===== src/rtl/ddr3_settings.sv =====
`default_nettype none
// ============================================================================
// Package  : ddr3_settings
// Brief    : Shared DDR3 command encodings, arbiter states and tREFI helper.
// Revision : 1.0
// ============================================================================
package ddr3_settings;

    // Commands are {ras_n, cas_n, we_n}
    localparam logic [2:0] c_cmd_noop = 3'b111;
    localparam logic [2:0] c_cmd_prec = 3'b010;
    localparam logic [2:0] c_cmd_refr = 3'b001;

    typedef enum logic [2:0] {
        ST_INIT = 3'd0,
        ST_IDLE = 3'd1,
        ST_SEQ  = 3'd2,
        ST_PREC = 3'd3,
        ST_REFR = 3'd4
    } arb_state_t;

    function automatic int trefi_cycles(input int freq_mhz, input int trefi_ns);
        return (freq_mhz * trefi_ns) / 1000;
    endfunction

endpackage
`default_nettype wire


===== src/rtl/ddr3_ref_timer.sv =====
`default_nettype none
// ============================================================================
// Module   : ddr3_ref_timer
// Brief    : tREFI interval timer with owed-refresh counter and overflow flag.
// Revision : 1.0
// ============================================================================
module ddr3_ref_timer
    import ddr3_settings::*;
#(
    parameter int DDR_FREQ_MHZ = 100,
    parameter int TREFI_NS     = 7800,
    parameter int MAX_POSTPONE = 8
) (
    input  logic       clock,
    input  logic       reset,
    input  logic       i_enable,
    input  logic       i_refr_xfer,
    output logic [3:0] o_ref_cnt,
    output logic       o_ref_err
);

    localparam int c_trefi_cyc = trefi_cycles(DDR_FREQ_MHZ, TREFI_NS);
    localparam int c_tmr_w     = $clog2(c_trefi_cyc + 1);
    localparam logic [c_tmr_w-1:0] c_tmr_last = c_tmr_w'(c_trefi_cyc - 1);
    localparam logic [c_tmr_w-1:0] c_tmr_one  = c_tmr_w'(1);
    localparam logic [3:0]         c_max_owed = 4'(MAX_POSTPONE);

    logic [c_tmr_w-1:0] r_tmr;
    logic [3:0]         r_ref_cnt;
    logic               r_ref_err;
    logic               w_tick;

    assign w_tick = i_enable && (r_tmr == c_tmr_last);

    always_ff @(posedge clock) begin
        if (reset || !i_enable || w_tick) begin
            r_tmr <= '0;
        end else begin
            r_tmr <= r_tmr + c_tmr_one;
        end
    end

    // A tick landing on the REFR transfer cancels out.
    always_ff @(posedge clock) begin
        if (reset) begin
            r_ref_cnt <= 4'd0;
            r_ref_err <= 1'b0;
        end else if (w_tick && !i_refr_xfer) begin
            if (r_ref_cnt >= c_max_owed) begin
                r_ref_err <= 1'b1;
            end else begin
                r_ref_cnt <= r_ref_cnt + 4'd1;
            end
        end else if (!w_tick && i_refr_xfer && (r_ref_cnt != 4'd0)) begin
            r_ref_cnt <= r_ref_cnt - 4'd1;
        end
    end

    assign o_ref_cnt = r_ref_cnt;
    assign o_ref_err = r_ref_err;

endmodule
`default_nettype wire


===== src/rtl/ddr3_cmd_arb.sv =====
`default_nettype none
// ============================================================================
// Module   : ddr3_cmd_arb
// Brief    : DDR3 command arbiter: configurator/FSM forwarding plus refresh.
// Revision : 1.0
// ============================================================================
module ddr3_cmd_arb
    import ddr3_settings::*;
#(
    parameter int DDR_FREQ_MHZ = 100,
    parameter int DDR_ROW_BITS = 13,
    parameter int TREFI_NS     = 7800,
    parameter int MAX_POSTPONE = 8,
    parameter int URGENT_LEVEL = 6
) (
    input  logic                    clock,
    input  logic                    reset,
    input  logic                    cfg_run_i,
    input  logic                    cfg_req_i,
    output logic                    cfg_rdy_o,
    input  logic [2:0]              cfg_cmd_i,
    input  logic [2:0]              cfg_ba_i,
    input  logic [DDR_ROW_BITS-1:0] cfg_adr_i,
    input  logic                    fsm_req_i,
    input  logic                    fsm_seq_i,
    output logic                    fsm_rdy_o,
    input  logic [2:0]              fsm_cmd_i,
    input  logic [2:0]              fsm_ba_i,
    input  logic [DDR_ROW_BITS-1:0] fsm_adr_i,
    output logic                    ref_pend_o,
    output logic                    ref_done_o,
    output logic [3:0]              ref_cnt_o,
    output logic                    ref_err_o,
    output logic                    ddl_req_o,
    output logic                    ddl_seq_o,
    input  logic                    ddl_rdy_i,
    output logic [2:0]              ddl_cmd_o,
    output logic [2:0]              ddl_ba_o,
    output logic [DDR_ROW_BITS-1:0] ddl_adr_o
);

    localparam logic [DDR_ROW_BITS-1:0] c_adr_a10 = DDR_ROW_BITS'(1 << 10);
    localparam logic [3:0]              c_urgent  = 4'(URGENT_LEVEL);

    arb_state_t r_state, w_state_nxt;

    logic                    r_ddl_req, r_ddl_seq, r_ref_done;
    logic [2:0]              r_ddl_cmd, r_ddl_ba;
    logic [DDR_ROW_BITS-1:0] r_ddl_adr;

    logic                    w_xfer, w_free, w_tmr_en;
    logic                    w_load, w_cfg_take, w_fsm_take, w_refr_xfer, w_seq;
    logic [2:0]              w_cmd, w_ba;
    logic [DDR_ROW_BITS-1:0] w_adr;
    logic [3:0]              w_ref_cnt;
    logic                    w_ref_err;

    // The output register may be reloaded on the same cycle it hands off.
    assign w_xfer   = r_ddl_req && ddl_rdy_i;
    assign w_free   = !r_ddl_req || w_xfer;
    assign w_tmr_en = (r_state != ST_INIT);

    ddr3_ref_timer #(
        .DDR_FREQ_MHZ (DDR_FREQ_MHZ),
        .TREFI_NS     (TREFI_NS),
        .MAX_POSTPONE (MAX_POSTPONE)
    ) u_ref_timer (
        .clock       (clock),
        .reset       (reset),
        .i_enable    (w_tmr_en),
        .i_refr_xfer (w_refr_xfer),
        .o_ref_cnt   (w_ref_cnt),
        .o_ref_err   (w_ref_err)
    );

    always_comb begin
        w_state_nxt = r_state;
        w_load      = 1'b0;
        w_cfg_take  = 1'b0;
        w_fsm_take  = 1'b0;
        w_refr_xfer = 1'b0;
        w_cmd       = c_cmd_noop;
        w_ba        = '0;
        w_adr       = '0;
        w_seq       = 1'b0;
        case (r_state)
            ST_INIT: begin
                if (w_free) begin
                    if (cfg_run_i) begin
                        w_state_nxt = ST_IDLE;
                    end else if (cfg_req_i) begin
                        w_cfg_take = 1'b1;
                    end
                end
            end
            ST_IDLE: begin
                if (w_free) begin
                    if ((w_ref_cnt != 4'd0) && (!fsm_req_i || (w_ref_cnt >= c_urgent))) begin
                        w_load      = 1'b1;
                        w_cmd       = c_cmd_prec;
                        w_adr       = c_adr_a10;
                        w_seq       = 1'b1;
                        w_state_nxt = ST_PREC;
                    end else if (fsm_req_i) begin
                        w_fsm_take  = 1'b1;
                        w_state_nxt = fsm_seq_i ? ST_SEQ : ST_IDLE;
                    end
                end
            end
            ST_SEQ: begin
                if (w_free && fsm_req_i) begin
                    w_fsm_take = 1'b1;
                    if (!fsm_seq_i) begin
                        w_state_nxt = ST_IDLE;
                    end
                end
            end
            ST_PREC: begin
                if (w_xfer) begin
                    w_load      = 1'b1;
                    w_cmd       = c_cmd_refr;
                    w_state_nxt = ST_REFR;
                end
            end
            ST_REFR: begin
                if (w_xfer) begin
                    w_refr_xfer = 1'b1;
                    w_state_nxt = ST_IDLE;
                end
            end
            default: w_state_nxt = ST_INIT;
        endcase

        if (w_cfg_take) begin
            w_load = 1'b1;
            w_cmd  = cfg_cmd_i;
            w_ba   = cfg_ba_i;
            w_adr  = cfg_adr_i;
        end
        if (w_fsm_take) begin
            w_load = 1'b1;
            w_cmd  = fsm_cmd_i;
            w_ba   = fsm_ba_i;
            w_adr  = fsm_adr_i;
            w_seq  = fsm_seq_i;
        end
    end

    always_ff @(posedge clock) begin
        if (reset) begin
            r_state    <= ST_INIT;
            r_ddl_req  <= 1'b0;
            r_ddl_seq  <= 1'b0;
            r_ddl_cmd  <= c_cmd_noop;
            r_ddl_ba   <= '0;
            r_ddl_adr  <= '0;
            r_ref_done <= 1'b0;
        end else begin
            r_state    <= w_state_nxt;
            r_ref_done <= w_refr_xfer;
            if (w_load) begin
                r_ddl_req <= 1'b1;
                r_ddl_seq <= w_seq;
                r_ddl_cmd <= w_cmd;
                r_ddl_ba  <= w_ba;
                r_ddl_adr <= w_adr;
            end else if (w_xfer) begin
                r_ddl_req <= 1'b0;
                r_ddl_seq <= 1'b0;
            end
        end
    end

    // Accept strobes are combinational so a requester can advance on the capture edge.
    assign cfg_rdy_o  = w_cfg_take && !reset;
    assign fsm_rdy_o  = w_fsm_take && !reset;
    assign ref_pend_o = (w_ref_cnt != 4'd0);
    assign ref_done_o = r_ref_done;
    assign ref_cnt_o  = w_ref_cnt;
    assign ref_err_o  = w_ref_err;
    assign ddl_req_o  = r_ddl_req;
    assign ddl_seq_o  = r_ddl_seq;
    assign ddl_cmd_o  = r_ddl_cmd;
    assign ddl_ba_o   = r_ddl_ba;
    assign ddl_adr_o  = r_ddl_adr;

endmodule
`default_nettype wire


===== config.mk =====
export PLATFORM = asap7
export DESIGN_NAME = ddr3_cmd_arb
export DESIGN_NICKNAME = d
export VERILOG_FILES = /design/src/rtl/ddr3_settings.sv /design/src/rtl/ddr3_ref_timer.sv /design/src/rtl/ddr3_cmd_arb.sv
export SDC_FILE = /design/constraint.sdc
export NUM_CORES = 1
export LEC_CHECK = 0
export BUFFER_PORTS_ARGS = -buffer_cell BUFx2_ASAP7_75t_R
export CAP_MARGIN = 5
export CORE_UTILIZATION = 40
export CORNER = BC
export DETAILED_ROUTE_END_ITERATION = 6
export GPL_TIMING_DRIVEN = 0
export SYNTH_ARGS = -nofsm -noshare
export SYNTH_HDL_FRONTEND = slang
export SYNTH_HIERARCHICAL = 1
export SYNTH_MINIMUM_KEEP_SIZE = 0
export SYNTH_SLANG_ARGS = --single-unit

===== constraint.sdc =====
# times in ps, capacitances in fF
create_clock -name clock -period 339 [get_ports clock]
set_clock_uncertainty 10 [all_clocks]
set_input_delay 16.95 -clock clock [delete_from_list [all_inputs] [get_ports clock]]
set_output_delay 16.95 -clock clock [all_outputs]
set_load 1 [all_outputs]

===== asap7_excerpts/config.mk =====
# Some lines of asap7/config.mk
# A value set with ?= is a default, which the design's own settings replace.
export DONT_USE_CELLS          = *x1p*_ASAP7* *xp*_ASAP7*
export DONT_USE_CELLS          += SDF* ICG*
export MIN_ROUTING_LAYER       ?= M2
export MIN_CLK_ROUTING_LAYER   ?= M4
export MAX_ROUTING_LAYER       ?= M7

===== asap7_excerpts/tech.lef =====
# Some lines of asap7/lef/asap7_tech_1x_201209.lef
LAYER M1
  TYPE ROUTING ;
  DIRECTION VERTICAL ;
  PITCH 0.036 ;
  WIDTH 0.018 ;
END M1
LAYER M2
  TYPE ROUTING ;
  DIRECTION HORIZONTAL ;
  WIDTH 0.018 ;
  PITCH 0.045 0.036 ;
END M2
LAYER M3
  TYPE ROUTING ;
  DIRECTION VERTICAL ;
  PITCH 0.036 ;
  WIDTH 0.018 ;
END M3
LAYER M4
  TYPE ROUTING ;
  DIRECTION HORIZONTAL ;
  PITCH 0.048 ;
  WIDTH 0.024 ;
END M4
LAYER M5
  TYPE ROUTING ;
  DIRECTION VERTICAL ;
  PITCH 0.048 ;
  WIDTH 0.024 ;
END M5
LAYER M6
  TYPE ROUTING ;
  DIRECTION HORIZONTAL ;
  PITCH 0.064 ;
  WIDTH 0.032 ;
END M6
LAYER M7
  TYPE ROUTING ;
  DIRECTION VERTICAL ;
  PITCH 0.064 ;
  WIDTH 0.032 ;
  TYPE ROUTING ;
  DIRECTION VERTICAL ;
END M7
# Some lines of asap7/lef/asap7sc7p5t_28_R_1x_220121a.lef
SITE asap7sc7p5t
  CLASS CORE ;
  SIZE 0.054 BY 0.270 ;
END asap7sc7p5t

===== asap7_excerpts/setRC.tcl =====
# Some lines of asap7/setRC.tcl
# Resistance in kohm and capacitance in fF, per um of wire. Final timing uses extracted values instead.
set_layer_rc -layer M2 -resistance 4.62311E-02 -capacitance 1.84542E-01
set_layer_rc -layer M3 -resistance 3.63251E-02 -capacitance 1.53955E-01
set_layer_rc -layer M4 -resistance 2.03083E-02 -capacitance 1.89434E-01
set_layer_rc -layer M5 -resistance 1.93005E-02 -capacitance 1.71593E-01
set_layer_rc -layer M6 -resistance 1.18619E-02 -capacitance 1.76146E-01
set_layer_rc -layer M7 -resistance 1.25311E-02 -capacitance 1.47030E-01
set_wire_rc -signal -resistance 3.23151E-02 -capacitance 1.73323E-01
set_wire_rc -clock -resistance 5.13971E-02 -capacitance 1.44549E-01

===== asap7_excerpts/cells.lib =====
/* An excerpt, not the whole library; the values are those that the flow read. Cells: for some kinds
   of gate, the type with the most instances after synthesis (run 1). Some cells of the worst setup
   path after synthesis (run 1) are included. Delay tables are given for some arcs of that path. Of
   an arc's conditions, only those that set its delay on the path are kept. All files have the units
   and conditions of the first. Other cells, attributes and tables are omitted. */
/* asap7/lib/NLDM/asap7sc7p5t_INVBUF_RVT_FF_nldm_220122.lib.gz */
library (asap7sc7p5t_INVBUF_RVT_FF_nldm_211120) {
  delay_model : table_lookup;
  capacitive_load_unit (1,ff);
  leakage_power_unit : "1pW";
  time_unit : "1ps";
  voltage_unit : "1V";
  input_threshold_pct_fall : 50;
  input_threshold_pct_rise : 50;
  nom_temperature : 0;
  nom_voltage : 0.77;
  output_threshold_pct_fall : 50;
  output_threshold_pct_rise : 50;
  slew_lower_threshold_pct_fall : 10;
  slew_lower_threshold_pct_rise : 10;
  slew_upper_threshold_pct_fall : 90;
  slew_upper_threshold_pct_rise : 90;
  operating_conditions (PVT_0P77V_0C) {
    process : 1;
    temperature : 0;
    voltage : 0.77;
  }
  cell (INVx1_ASAP7_75t_R) {
    area : 0.04374;
    leakage_power () {
      value : 32.6162;
    }
    pin (Y) {
      direction : output;
      function : "!A";
    }
    pin (A) {
      direction : input;
      capacitance : 0.683716;
      rise_capacitance : 0.683678;
      fall_capacitance : 0.683716;
    }
  }
}
/* asap7/lib/NLDM/asap7sc7p5t_OA_RVT_FF_nldm_211120.lib.gz */
library (asap7sc7p5t_OA_RVT_FF_nldm_211120) {
  cell (OA21x2_ASAP7_75t_R) {
    area : 0.10206;
    leakage_power () {
      value : 118.393;
    }
    pin (Y) {
      direction : output;
      function : "(A1 * B) + (A2 * B)";
    }
    pin (A1) {
      direction : input;
      capacitance : 0.618357;
      rise_capacitance : 0.61012;
      fall_capacitance : 0.618357;
    }
    pin (A2) {
      direction : input;
      capacitance : 0.64849;
      rise_capacitance : 0.64849;
      fall_capacitance : 0.648421;
    }
    pin (B) {
      direction : input;
      capacitance : 0.636321;
      rise_capacitance : 0.636321;
      fall_capacitance : 0.629252;
    }
  }
}
/* asap7/lib/NLDM/asap7sc7p5t_SIMPLE_RVT_FF_nldm_211120.lib.gz */
library (asap7sc7p5t_SIMPLE_RVT_FF_nldm_250407) {
  lu_table_template (delay_template_7x7) {
    variable_1 : input_net_transition;
    variable_2 : total_output_net_capacitance;
  }
  cell (AND2x2_ASAP7_75t_R) {
    area : 0.08748;
    pin (Y) {
      direction : output;
      function : "(A * B)";
      timing () {
        related_pin : "A";
        timing_sense : positive_unate;
        timing_type : combinational;
        cell_rise (delay_template_7x7) {
          index_1 ("5, 10, 20, 40, 80, 160, 320");
          index_2 ("1.44, 2.88, 5.76, 11.52, 23.04, 46.08, 92.16");
          values ( \
            "14.6598, 17.17, 21.5001, 29.4075, 44.7369, 75.1888, 135.979", \
            "15.6383, 18.1461, 22.4705, 30.3905, 45.7243, 76.1816, 136.974", \
            "17.3846, 19.9057, 24.2429, 32.1739, 47.51, 77.9639, 138.773", \
            "19.8962, 22.4671, 26.8813, 34.9042, 50.2666, 80.7151, 141.524", \
            "23.2849, 25.939, 30.4172, 38.4643, 53.8928, 84.4278, 145.21", \
            "27.1954, 30.0272, 34.6335, 42.7842, 58.2199, 88.7112, 149.591", \
            "30.6448, 33.8535, 38.8418, 47.1981, 62.8445, 93.355, 154.276" \
          );
        }
      }
    }
    pin (A) {
      direction : input;
      capacitance : 0.565527;
      rise_capacitance : 0.565527;
      fall_capacitance : 0.554236;
    }
    pin (B) {
      direction : input;
      capacitance : 0.577011;
      rise_capacitance : 0.576139;
      fall_capacitance : 0.577011;
    }
  }
  cell (FAx1_ASAP7_75t_R) {
    area : 0.20412;
    pin (CON) {
      direction : output;
      function : "(!A * !B) + (!A * !CI) + (!B * !CI)";
      timing () {
        related_pin : "CI";
        timing_sense : negative_unate;
        timing_type : combinational;
        when : "(A * !B)";
        cell_fall (delay_template_7x7) {
          index_1 ("5, 10, 20, 40, 80, 160, 320");
          index_2 ("0.72, 1.44, 2.88, 5.76, 11.52, 23.04, 46.08");
          values ( \
            "10.9892, 14.0294, 19.9788, 31.7355, 55.1373, 101.879, 195.346", \
            "12.4386, 15.5025, 21.48, 33.2613, 56.6808, 103.44, 196.913", \
            "15.3452, 18.5059, 24.4997, 36.3204, 59.7828, 106.553, 200.036", \
            "19.2568, 23.4233, 30.4684, 42.4802, 65.9482, 112.765, 206.252", \
            "24.2047, 29.6151, 38.8998, 53.9053, 78.3794, 125.249, 218.742", \
            "30.1801, 37.2975, 49.3791, 69.267, 100.411, 150.234, 243.798", \
            "37.2115, 46.3424, 62.2412, 88.3059, 129.615, 193.806, 293.949" \
          );
        }
      }
    }
    pin (SN) {
      direction : output;
      function : "(A * B * !CI) + (A * !B * CI) + (!A * B * CI) + (!A * !B * !CI)";
    }
    pin (A) {
      direction : input;
      capacitance : 2.04328;
      rise_capacitance : 2.04328;
      fall_capacitance : 2.0414;
    }
    pin (B) {
      direction : input;
      capacitance : 2.24198;
      rise_capacitance : 2.23871;
      fall_capacitance : 2.24198;
    }
    pin (CI) {
      direction : input;
      capacitance : 1.65129;
      rise_capacitance : 1.64904;
      fall_capacitance : 1.65129;
    }
  }
  cell (NAND2x1_ASAP7_75t_R) {
    area : 0.08748;
    pin (Y) {
      direction : output;
      function : "(!A) + (!B)";
      timing () {
        related_pin : "B";
        timing_sense : negative_unate;
        timing_type : combinational;
        cell_rise (delay_template_7x7) {
          index_1 ("5, 10, 20, 40, 80, 160, 320");
          index_2 ("0.72, 1.44, 2.88, 5.76, 11.52, 23.04, 46.08");
          values ( \
            "6.22961, 8.31209, 12.2772, 19.9626, 35.14, 65.3641, 125.764", \
            "7.80387, 9.91639, 13.8902, 21.6295, 36.8554, 67.1283, 127.512", \
            "10.0462, 12.84, 17.2648, 25.0184, 40.2995, 70.6058, 131.058", \
            "13.3297, 16.99, 22.7989, 31.8865, 47.2529, 77.6117, 138.115", \
            "18.2496, 23.0692, 30.6842, 42.7136, 61.0688, 91.7357, 152.261", \
            "25.8527, 32.0535, 42.1948, 58.0262, 82.2779, 119.461, 180.477", \
            "38.1517, 46.3585, 59.5284, 80.5217, 112.785, 161.697, 236.168" \
          );
        }
      }
    }
    pin (A) {
      direction : input;
      capacitance : 1.07898;
      rise_capacitance : 1.07898;
      fall_capacitance : 1.04531;
    }
    pin (B) {
      direction : input;
      capacitance : 1.08055;
      rise_capacitance : 1.07894;
      fall_capacitance : 1.08055;
    }
  }
}
/* asap7/lib/NLDM/asap7sc7p5t_SEQ_RVT_FF_nldm_220123.lib */
library (asap7sc7p5t_SEQ_RVT_FF_nldm_220123) {
  cell (DFFHQNx1_ASAP7_75t_R) {
    area : 0.2916;
    leakage_power () {
      value : 150.698;
    }
    pin (QN) {
      direction : output;
      function : "IQN";
    }
    pin (CLK) {
      direction : input;
      capacitance : 0.52201;
      rise_capacitance : 0.517449;
      fall_capacitance : 0.52201;
    }
    pin (D) {
      direction : input;
      capacitance : 0.62135;
      rise_capacitance : 0.62135;
      fall_capacitance : 0.619256;
    }
    ff (IQN,IQNN) {
      clocked_on : "CLK";
      next_state : "!D";
    }
  }
}

# Cells and area after synthesis (run 1), for the excerpt's cell types
# synth_cell_usage
cell_type	n	area_um2
INVx1	48	2.100
DFFHQNx1	40	11.664
OA21x2	17	1.735
NAND2x1	10	0.875
AND2x2	5	0.437
FAx1	1	0.204
other types (31)	145	16.854
all cells	266	33.869

# Slew, load and delay along the worst setup path after synthesis (run 1)
# OpenSTA, ideal clock, no wires.
# synth_path_start
path_kind	register to register
launch_clk_at_ps	0.0
# synth_path_arcs
cell_type	arc	edges	input_slew_ps	load_cap_fF	arc_delay_ps
DFFHQNx1	CLK to QN	rise to fall	0.0	2.35	37.9
INVx1	A to Y	fall to rise	22.0	2.64	15.8
AND2x2	A to Y	rise to rise	20.5	4.10	21.8
AND4x1	D to Y	rise to rise	16.3	3.68	32.8
INVx1	A to Y	rise to fall	28.0	1.75	12.3
AND5x1	D to Y	fall to fall	15.1	2.98	25.1
NAND2x1	B to Y	fall to rise	17.7	1.65	12.8
FAx1	CI to CON	rise to fall	16.9	1.30	17.0
OR4x1	B to Y	fall to fall	27.8	1.40	31.1
AO22x1	B2 to Y	fall to fall	13.8	0.61	19.3
AO21x2	A1 to Y	fall to fall	8.0	0.62	16.9
# synth_path_end
t_arrival_ps	242.9
required_ps	321.8
path_slack_ps	78.9

==> results of run 1 <==
==> stage by stage <==
| stage | worst slack, ps | area (µm²) | hold slack [ps] | cells | utilization [%] |
|---|---|---|---|---|---|
| 6_report | 65.0 | 45.8 | 4.98 | 467 | 56.3 |
| 4_1_cts | 65.1 | 45.8 | 4.83 | 467 | 56.3 |
| 5_1_grt | 55.0 | 45.8 | 3.44 | 467 | 56.3 |
| 3_3_place_gp | 65.8 | 41.2 | 25.1 | 406 | 50.7 |
| 2_1_floorplan | 78.9 | 33.9 | 11.4 | 266 | - |
| 3_5_place_dp | 64.4 | 41.2 | 25.0 | 406 | 50.7 |
==> report_power, final <==
part / internal, W / leakage [nW] / switching (W) / total, W
clock: 0.0000437 / 0.489 / 0.0000572 / 0.000101
sequential: 0.000211 / 6.46 / 0.00000982 / 0.000221
combinational: 0.000110 / 22.2 / 0.0000922 / 0.000202
==> cell usage in the layout, fill, tap and decap left out, types with 9 or more instances in the layout <==
cell and count:
BUFx2 138, INVx1 48, NAND2x1 10, AND3x1 16, DFFHQNx1 40, AND4x1 9, AO22x1 10, OA21x2 17
AO221x1 11, OR3x1 10, NOR2x1 13
==> per-layer routing <==
layer / vias up / part of all wire (%) / wire length, µm / global-route usage (%)
M2: 1442 / 43 / 329 / 17.7
M7: - / 0 / 0 / 0
M6: 0 / 0 / 0 / 0
M5: 0 / 4.7 / 36 / 3.00
M1: 1199 / - / - / -
M3: 142 / 44 / 334 / 14.0
M4: 43 / 8.0 / 61 / 2.18
==> cell type report <==
cell class,instances,share of cell area (%)
Inverter,48,4.58
Timing Repair Buffer,128,20.4
Sequential cell,40,25.5
Tap cell,66,4.20
Multi-Input combinational cell,164,40.5
Buffer,14,3.44
Clock buffer,7,1.46
==> critical path, delay by kind of cell (launching register included) <==
family	cells	cell delay [ps]
compound gates	2	37
fa+ha+maj	1	18
buf+inv	2	30
flops	1	46
simple gates	5	131
==> registers in the layout (all words and copies together) (netlist names) <==
register / flops
u_ref_timer/r_tmr: 10
ref_done_o: 1
ddl_seq_o: 1
u_ref_timer/o_ref_cnt: 4
ddl_ba_o: 3
u_ref_timer/o_ref_err: 1
r_state: 3
ddl_req_o: 1
ddl_cmd_o: 3
ddl_adr_o: 13
==> cell families after synthesis <==
logic type	share of synthesized area, %
AOI/OAI and AO/OA	25.2
xor gates and xnor gates	0.990
adders and majority gates	0.603
buffers and inverters	10.8
DFF	34.4
and+or+nand+nor	27.9
==> worst paths after layout <==
path	from	cells past startpoint	to
worst min-delay path	cfg_adr_i[11]	4	ddl_adr_o[11]
worst max-delay path	ddl_req_o	10	u_ref_timer/o_ref_cnt[2]
worst max register to register	ddl_req_o	10	u_ref_timer/o_ref_cnt[2]
worst min register to register	ddl_cmd_o[2]	2	ddl_cmd_o[2]
==> metrics.md, run 1 <==
| Metric | Value |
|---|---|
| DRC | `0` |
| Via Count | `2826` |
| Synth Net Count | `312` |
| Die area | `125 µm²` |
| Multi-input gate area | `18.5 µm²` |
| Cell mode on critical path | `INVx1` |
| Worst-Skew Late Latency | `39 ps` |
| Seq. cell area | `11.7 µm²` |
| Vias in the first global route | `2767` |
| Post-synthesis sequential area ratio | `34.4%` |
| Final setup fails | `0` |
| Primary FF master, synth | `DFFHQNx1` |
| Final Hold Viols | `0` |
| Syn. warnings | `33` |
| CTS tree | `done` |
| Pleak | `29.1 nW` |
| Max-Cap Viols | `0` |
| Slowest cell on the critical path | `DFFHQNx1` |
| Crit start category | `flip-flop` |
| Clock Tree Root | `BUFx2` |
| Hold-fix buffers, CTS | `54` |
| Hold Path Class | `in2reg` |
| Critical path class | `reg2reg` |
| Antenna Cells | `0` |
| Global placement routability congestion | `0.526` |
| Peak VDD IR | `3.18 mV` |
| Final net count | `447` |
| CP required | `369 ps` |
| Sink Count | `40` |
| Resized cells post-CTS | `0` |
| Die Y-Extent | `11.2 µm` |
| Number of fill cells in the layout | `467` |
| Slew at the pin with the worst max-slew slack | `49.3 ps` |
| Fmax | `3650 MHz` |
| Post-synth top cells | `INVx1, DFFHQNx1, OA21x2, AND3x1, NOR2x1` |
| PortBufs | `74` |
| Post-DP HPWL | `567 µm` |
| Top cell type's share of synthesized area | `34.4%` |
| Total track usage | `7.54%` |
| Post-synth top area cell | `DFFHQNx1` |
| Final Critical Period | `274 ps` |
| Post-Syn Area | `33.9 µm²` |
| Critical path data arrival time | `304 ps` |
| FF+latch count, synth | `40` |
| First-pass GRT wire length | `1230 µm` |
| Drt initial violations | `79` |
| Fin crit share | `80.8%` |
| Drt pass-1 iters | `3` |
| Final WL | `761 µm` |
| Die Wd | `11.2 µm` |
| CP cell instances | `INVx1 -> AND2x2 -> AND4x1 -> INVx1 -> AND5x1 -> NAND2x1 -> FAx1 -> OR4x1 -> AO22x1 -> AO21x2` |
| TritonCTS Buffers | `5` |
| Slowest stage delay, CP | `46 ps` |
| Flop-to-flop setup slack | `65 ps` |
| Distinct cells, synth | `37` |
| Grt ovf | `0` |
| CTS max path bufs | `2` |
| # IOs | `75` |
| RSZ-0062 raised after global routing | `no` |
| Crit end category | `flip-flop` |
| Initial Utilization | `41.7%` |
| WL per Instance | `1.63 µm` |
| PwrDens | `11400 mW/mm²` |
| Outcome | `finished clean` |
| Count leader, synth | `INVx1` |
| Setup tns final | `0 ps` |
| Post-CTS setup repair buffer count | `0` |
| CP Max Fanout | `5` |
| Clock Pin Slew Worst Setup and Hold Paths | `27 ps` |
| Final max-slew violation count | `0` |
| Largest net degree at the start of global routing | `12` |
| Slew headroom | `84.6%` |
| Synth Instances | `266` |
| Total power | `0.000524 W` |
| Row cnt | `33` |
| Area growth, synth to finish | `35.2%` |
| Syn Area/Cell | `0.127 µm²` |
| CORE AREA | `81.3 µm²` |
| FFs w/ async S/R, synth | `0%` |
| DRT antenna net count | `0` |
| H-tree levels | `2` |
| Top cells by area, synth | `DFFHQNx1, INVx1, OA21x2, AO221x1, AND3x1` |
| Vias per cell | `6.05` |
| Share of layout cells above drive strength 1 | `48.4%` |
Power figures use the tool's default switching activity.
==> run 2: changes to the inputs <==
--- a/config.mk
+++ b/config.mk
@@ -5,12 +5,14 @@
 export SDC_FILE = /design/constraint.sdc
 export NUM_CORES = 1
 export LEC_CHECK = 0
+export ABC_AREA = 1
 export BUFFER_PORTS_ARGS = -buffer_cell BUFx2_ASAP7_75t_R
 export CAP_MARGIN = 5
 export CORE_UTILIZATION = 40
 export CORNER = BC
 export DETAILED_ROUTE_END_ITERATION = 6
 export GPL_TIMING_DRIVEN = 0
+export PLACE_DENSITY = 0.67
 export SYNTH_ARGS = -nofsm -noshare
 export SYNTH_HDL_FRONTEND = slang
 export SYNTH_HIERARCHICAL = 1
==> constraint.sdc (replaced) <==
# times in ps, capacitances in fF
create_clock -name clock -period 240 [get_ports clock]
set_clock_uncertainty 10 [all_clocks]
set_input_delay 12 -clock clock [delete_from_list [all_inputs] [get_ports clock]]
set_output_delay 12 -clock clock [all_outputs]
set_load 1 [all_outputs]
==> run 2 against run 1 <==
  * Sequential cell count did not move
  * Worst hold slack got worse by 3.8 ps
  * Combinational power rose by 58%
  * Setup slack got worse by 63 ps
  * Sequential power rose by 38%
  * Core utilization rose by 2.5 points
  * Design area rose by 16%
  * Global-route usage fell by 0.48 points
  * First-iteration DRC count fell by 52%
  * Sequential share of layout area fell by 3.4 points
  * Via count rose by 6.2%
  * Clock power rose by 78%
  * Critical endpoint is now fsm_rdy_o
==> metrics.md, run 2 <==
| Metric | Value |
|---|---|
| CTS tree | `done` |
| Largest net degree at the start of global routing | `13` |
| Distinct cells, synth | `29` |
| Row cnt | `35` |
| Top cells by area, synth | `DFFHQNx1, NAND2x1, NOR2x1, AOI21x1, INVx1` |
| Hold Path Class | `in2reg` |
| Count leader, synth | `INVx1` |
| Origin of the critical flop-to-flop path | `r_state[2]` |
| Post-synthesis adder-cell area fraction | `0.552%` |
| FFs w/ async S/R, synth | `0%` |
| Final Critical Period | `238 ps` |
| Setup tns final | `0 ps` |
| Clock power frac | `22.4%` |
| Critical path data arrival time | `216 ps` |
| Final net count | `524` |
| Sequential power share | `38.1%` |
| Post-Syn Area | `37.0 µm²` |
| RSZ-0062 raised after global routing | `yes` |
| First-pass GRT wire length | `1270 µm` |
| Fin crit share | `99.3%` |
| Fmax | `4200 MHz` |
| Flop-to-flop setup slack | `4 ps` |
| Peak VDD IR | `4.64 mV` |
| Global placement routability congestion | `0.517` |
| Synth Instances | `299` |
| PwrDens | `15200 mW/mm²` |
| Outcome | `finished clean` |
| Simple-Gate Fraction of Synth Area | `34.1%` |
| WL per Instance | `1.40 µm` |
| Crit start category | `flip-flop` |
| Worst-Skew Late Latency | `39 ps` |
| Synth Net Count | `345` |
| Drt initial violations | `38` |
| # IOs | `75` |
| Main combinational cell family by area after synthesis | `simple AND/OR/NAND/NOR gates` |
| Initial Utilization | `41.0%` |
| Vias in the first global route | `3069` |
| Pint | `0.000544 W` |
| H-tree levels | `2` |
| Area growth, synth to finish | `43.5%` |
| Vias per cell | `5.46` |
| Total power | `0.000805 W` |
| CTS max path bufs | `2` |
| Final max-slew violation count | `0` |
| Grt ovf | `0` |
| Post-DP Area | `44.7 µm²` |
| Commonest non-fill, non-tap cell in the layout | `BUFx2` |
| Max-Cap Viols | `0` |
| Clock Tree Root | `BUFx2` |
| TritonCTS Buffers | `5` |
| Max FFs per register | `13` |
| Switching Power | `0.000261 W` |
| Pleak | `34.4 nW` |
| Via Count | `3000` |
| Cells on Worst Hold Path | `4` |
| Clock Pin Slew Worst Setup and Hold Paths | `29 ps` |
| Endpoint of the worst register-to-register path | `u_ref_timer/o_ref_cnt[2]` |
| Critical path class | `reg2out` |
| Commonest cells after routing, fill and taps aside | `BUFx2, INVx1, DFFHQNx1, NAND2x1, NOR2x1` |
| Post-synth top cells | `INVx1, DFFHQNx1, NAND2x1, NOR2x1, AOI21x1` |
| DRC | `0` |
| Final WL | `770 µm` |
| Post-synth top area cell | `DFFHQNx1` |
| Die Wd | `11.6 µm` |
| Slew headroom | `82.4%` |
| Sw Share | `32.4%` |
| Die area | `135 µm²` |
| Syn Area/Cell | `0.124 µm²` |
| M4 usage | `1.92%` |
| Final instance area | `53.1 µm²` |
| Post-DP HPWL | `544 µm` |
| XOR/XNOR share of the synthesized area | `0.434%` |
| Antenna Cells | `0` |
| Syn. warnings | `33` |
| Hold Path Sink | `ddl_adr_o[8]` |
| Final setup fails | `0` |
| Sink Count | `40` |
| Slew at the pin with the worst max-slew slack | `56.4 ps` |
| CP required | `218 ps` |
| Top cell type's share of synthesized area | `31.5%` |
| FF+latch count, synth | `40` |
| Finished Layout Cells | `549` |
| CP Max Fanout | `10` |
| PortBufs | `74` |
| GRT busiest layer | `M2` |
| Post-synthesis sequential area ratio | `31.5%` |
| Die Y-Extent | `11.6 µm` |
| Start point of the worst hold path | `cfg_adr_i[8]` |
| Primary FF master, synth | `DFFHQNx1` |
| M2 usage | `15.4%` |
| Drt pass-1 iters | `2` |
| DRT antenna net count | `0` |
| R2R depth | `11` |
| Placed insts | `443` |
| CORE AREA | `90.3 µm²` |
| Compound-Gate Fraction of Synth Area | `23.3%` |
| Total track usage | `7.06%` |
| Grt M3 use | `14.7%` |
| Share of layout cells above drive strength 1 | `53.7%` |
| Worst hold slack | `1.22 ps` |
| Gate power share | `39.6%` |
| Crit end category | `output port` |
| Final Hold Viols | `0` |
==> run 2: through the flow <==
stage          setup slack [ps]  utilization [%]
6_report                   1.67             58.8
5_1_grt                   -6.01             58.8
4_1_cts                  -0.508             58.0
3_5_place_dp              -12.1             49.5
3_3_place_gp              -8.32             49.5
2_1_floorplan            -0.353                -
==> run 2: area by class of cell <==
class	instances	area (µm²)
sequential	40	11.7
clock buffer	8	0.948
inverter	57	2.70
fill	486	37.2
buffer	10	1.18
timing repair buffer	172	12.7
tap	70	2.04
multi-input combinational	192	21.8
==> run 2: what timing repair did <==
item                                    CTS  global route
pin swaps                                 3             7
setup buffers                             6             7
hold buffers                             84             1
hold endpoints to repair                 29             1
endpoints found under the setup margin    2             3
gates resized for setup                   6             1
==> run 2: layer usage <==
layer / routed length, µm / share of wire (%) / vias to the layer above
M7: 0 / 0 / -
M6: 0 / 0 / 0
M5: 31 / 4.0 / 0
M4: 42 / 5.5 / 37
M3: 369 / 48 / 104
M2: 326 / 42 / 1561
M1: - / - / 1298
==> run 2: critical path, cell delays in order, from the launching register on <==
cell and delay (ps):
DFFHQNx2 53, BUFx3 18, NAND2x1 8, NOR2x1 12, NAND2x1 13, OAI21x1 17
BUFx6f 23, AND2x2 17, BUFx2 13
==> run 2: cell families after synthesis <==
kind of cell | after synthesis
and+or+nand+nor | 117
buffers and inverters | 67
DFF | 40
xor gates and xnor gates | 1
adders and majority gates | 1
AOI/OAI and AO/OA | 73
==> run 2: worst max-delay path by stage <==
stage,from,end,depth (start not counted)
after detailed placement,r_state[1],u_ref_timer/o_ref_cnt[2],12
after floorplan,r_state[1],u_ref_timer/o_ref_cnt[2],12
after global placement,r_state[1],u_ref_timer/o_ref_cnt[2],12
final,r_state[2],fsm_rdy_o,8
after CTS,r_state[2],fsm_rdy_o,7
after global routing,r_state[2],fsm_rdy_o,8
==> run 2: power by group through the flow <==
stage	registers (W)	clock network, W	logic (W)
floorplan	0.000317	0	0.000193
global placement	0.000318	0	0.000248
detailed placement	0.000319	0	0.000249
CTS	0.000306	0.000184	0.000310
global route	0.000308	0.000189	0.000333
finish	0.000306	0.000180	0.000319
==> run 3: changes to the inputs <==
--- a/config.mk
+++ b/config.mk
@@ -15,6 +15,4 @@
 export PLACE_DENSITY = 0.67
 export SYNTH_ARGS = -nofsm -noshare
 export SYNTH_HDL_FRONTEND = slang
-export SYNTH_HIERARCHICAL = 1
-export SYNTH_MINIMUM_KEEP_SIZE = 0
 export SYNTH_SLANG_ARGS = --single-unit
==> run 3 against run 2 <==
  * Via count down 3.1%
  * Sequential power rose by 21%
  * Critical path depth rose by 1
  * Combinational power up 59%
  * Total power increased by 25%
  * Global-route usage up 0.50 points
  * Clock power shrank 28%
  * Synthesized cell count down 2.7%
  * Non-clock buffer count shrank 22
  * Wire length down 0.52%
  * Setup slack improved by 5.6 ps
  * Largest power group unchanged
==> metrics.md, run 3 <==
| Metric | Value |
|---|---|
| Outcome | `finished clean` |
| Slew headroom | `80.3%` |
| Synth Instances | `291` |
| GRT busiest layer | `M2` |
| Die Wd | `11.3 µm` |
| Post-synth top area cell | `DFFHQNx1` |
| Slew at the pin with the worst max-slew slack | `63.1 ps` |
| Syn Area/Cell | `0.118 µm²` |
| First-pass GRT wire length | `1220 µm` |
| Worst hold slack | `1.90 ps` |
| Hold Path Class | `in2reg` |
| Crit end category | `output port` |
| Top cells by area, synth | `DFFHQNx1, OA21x2, NOR2x1, AND2x2, INVx1` |
| Clock Pin Slew Worst Setup and Hold Paths | `26 ps` |
| DRC | `0` |
| Die area | `127 µm²` |
| FFs w/ async S/R, synth | `0%` |
| RSZ-0062 raised after global routing | `yes` |
| # IOs | `75` |
| Post-synth top cells | `INVx1, DFFHQNx1, NOR2x1, OA21x2, AND2x2` |
| PortBufs | `74` |
| Sink Count | `40` |
| Via Count | `2906` |
| FF+latch count, synth | `40` |
| CP Max Fanout | `5` |
| Max FFs per register | `13` |
| Count leader, synth | `INVx1` |
| Commonest non-fill, non-tap cell in the layout | `BUFx2` |
| Final net count | `493` |
| Total track usage | `7.56%` |
| Grt ovf | `0` |
| Post-synthesis sequential area ratio | `33.9%` |
| TritonCTS Buffers | `5` |
| Global placement routability congestion | `0.549` |
| CTS tree | `done` |
| Largest net degree at the start of global routing | `12` |
| Pleak | `31.1 nW` |
| Worst-Skew Late Latency | `40 ps` |
| Row cnt | `34` |
| Antenna Cells | `0` |
| H-tree levels | `2` |
| Commonest cells after routing, fill and taps aside | `BUFx2, INVx1, DFFHQNx1, NOR2x1, OA21x2` |
| Final WL | `766 µm` |
| Vias per cell | `5.63` |
| Syn. warnings | `1` |
| Critical path class | `reg2out` |
| Primary FF master, synth | `DFFHQNx1` |
| Initial Utilization | `40.5%` |
| Synth Net Count | `336` |
| Crit start category | `flip-flop` |
| Post-Syn Area | `34.4 µm²` |
| Final max-slew violation count | `0` |
| Final Hold Viols | `0` |
| PwrDens | `20800 mW/mm²` |
| Drt initial violations | `18` |
| Area growth, synth to finish | `40.8%` |
| M2 usage | `15.9%` |
| Post-DP HPWL | `557 µm` |
| Final Critical Period | `233 ps` |
| Placed insts | `433` |
| Fin crit share | `97.0%` |
| Setup tns final | `0 ps` |
| Finished Layout Cells | `516` |
| WL per Instance | `1.48 µm` |
| CP required | `218 ps` |
| Drt pass-1 iters | `2` |
| Peak VDD IR | `6.43 mV` |
| Grt M3 use | `15.4%` |
| M4 usage | `2.00%` |
| Critical path data arrival time | `211 ps` |
| CORE AREA | `84.8 µm²` |
| Final setup fails | `0` |
| Die Y-Extent | `11.3 µm` |
| Top cell type's share of synthesized area | `33.9%` |
| DRT antenna net count | `0` |
| Distinct cells, synth | `29` |
| Clock Tree Root | `BUFx2` |
| CTS max path bufs | `2` |
| Vias in the first global route | `2852` |
| Share of layout cells above drive strength 1 | `54.0%` |
| Fmax | `4300 MHz` |
| Max-Cap Viols | `0` |
run 3: cell count changes in the layout (fill, tap and decap cells not counted), moves of 9 or more:
cell and change:
AND2x2 +17, AOI22x1 -10, BUFx2 -15, INVx2 -9
NAND2x1 -14, NOR2x2 -12, OA21x2 +14
run 3: cell families after synthesis:
group,count (synthesis),synth area share (%)
XOR/XNOR,4,1.87
buffers and inverters,64,9.55
flip-flops,40,33.9
AO/OA/AOI/OAI,81,26.3
AND/OR/NAND/NOR,102,28.4
run 3: final timing paths:
kind	start	to	slack, ps	cells past startpoint
max reg2reg	u_ref_timer.o_ref_cnt[3]	ddl_seq_o	8	10
min	cfg_cmd_i[2]	ddl_cmd_o[2]	2	5
min reg2reg	ddl_cmd_o[2]	ddl_cmd_o[2]	26	1
max	u_ref_timer.o_ref_cnt[1]	fsm_rdy_o	7	9
run 3: area by class of cell:
class / instances / area (µm²)
buffer: 10 / 0.933
clock buffer: 7 / 0.598
fill: 468 / 36.4
inverter: 54 / 2.41
multi-input combinational: 187 / 19.6
sequential: 40 / 11.7
tap: 68 / 1.98
timing repair buffer: 150 / 11.1
run 3: worst max-delay path: stages, from the launching register on:
cell      delay, ps
DFFHQNx1         42
BUFx6f           15
AND4x2           32
NOR2x2           12
INVx3             9
NAND2x2           8
AOI21x1          11
BUFx3            16
AND2x4           14
BUFx6f           11
run 3: routing by layer:
layer / vias up / share of wire [%] / routed length (µm)
M7: - / 0 / 0
M6: 0 / 0 / 0
M5: 0 / 6.9 / 53
M4: 47 / 7.0 / 54
M3: 132 / 47 / 361
M2: 1482 / 39 / 297
M1: 1245 / - / -
run 3: power breakdown:
group          total, W  switching, W  internal [W]
Sequential     0.000370     0.0000308      0.000339
Combinational  0.000507      0.000237      0.000269
Clock          0.000129     0.0000805     0.0000482
Total           0.00101      0.000349      0.000656
run 3: stage by stage:
| stage | power (W) | setup slack (ps) | utilization [%] | cell area (µm²) |
|---|---|---|---|---|
| after floorplan | 0.000707 | 12.4 | - | 34.4 |
| after global placement | 0.000798 | -1.55 | 49.2 | 41.7 |
| after detailed placement | 0.000799 | -2.30 | 49.2 | 41.7 |
| after CTS | 0.000982 | 0.826 | 55.8 | 47.3 |
| after global routing | 0.00104 | -2.00 | 57.1 | 48.4 |
| final | 0.00101 | 7.25 | 57.1 | 48.4 |
run 3: what timing repair did:
| item | 4_1_cts | 5_1_grt |
|---|---|---|
| setup buffers | 2 | 6 |
| hold buffers | 64 | 4 |
| resized for setup | 3 | 9 |
| pin swaps | 1 | 2 |
| endpoints found under the setup margin | 8 | 21 |
| hold endpoints to repair | 23 | 4 |
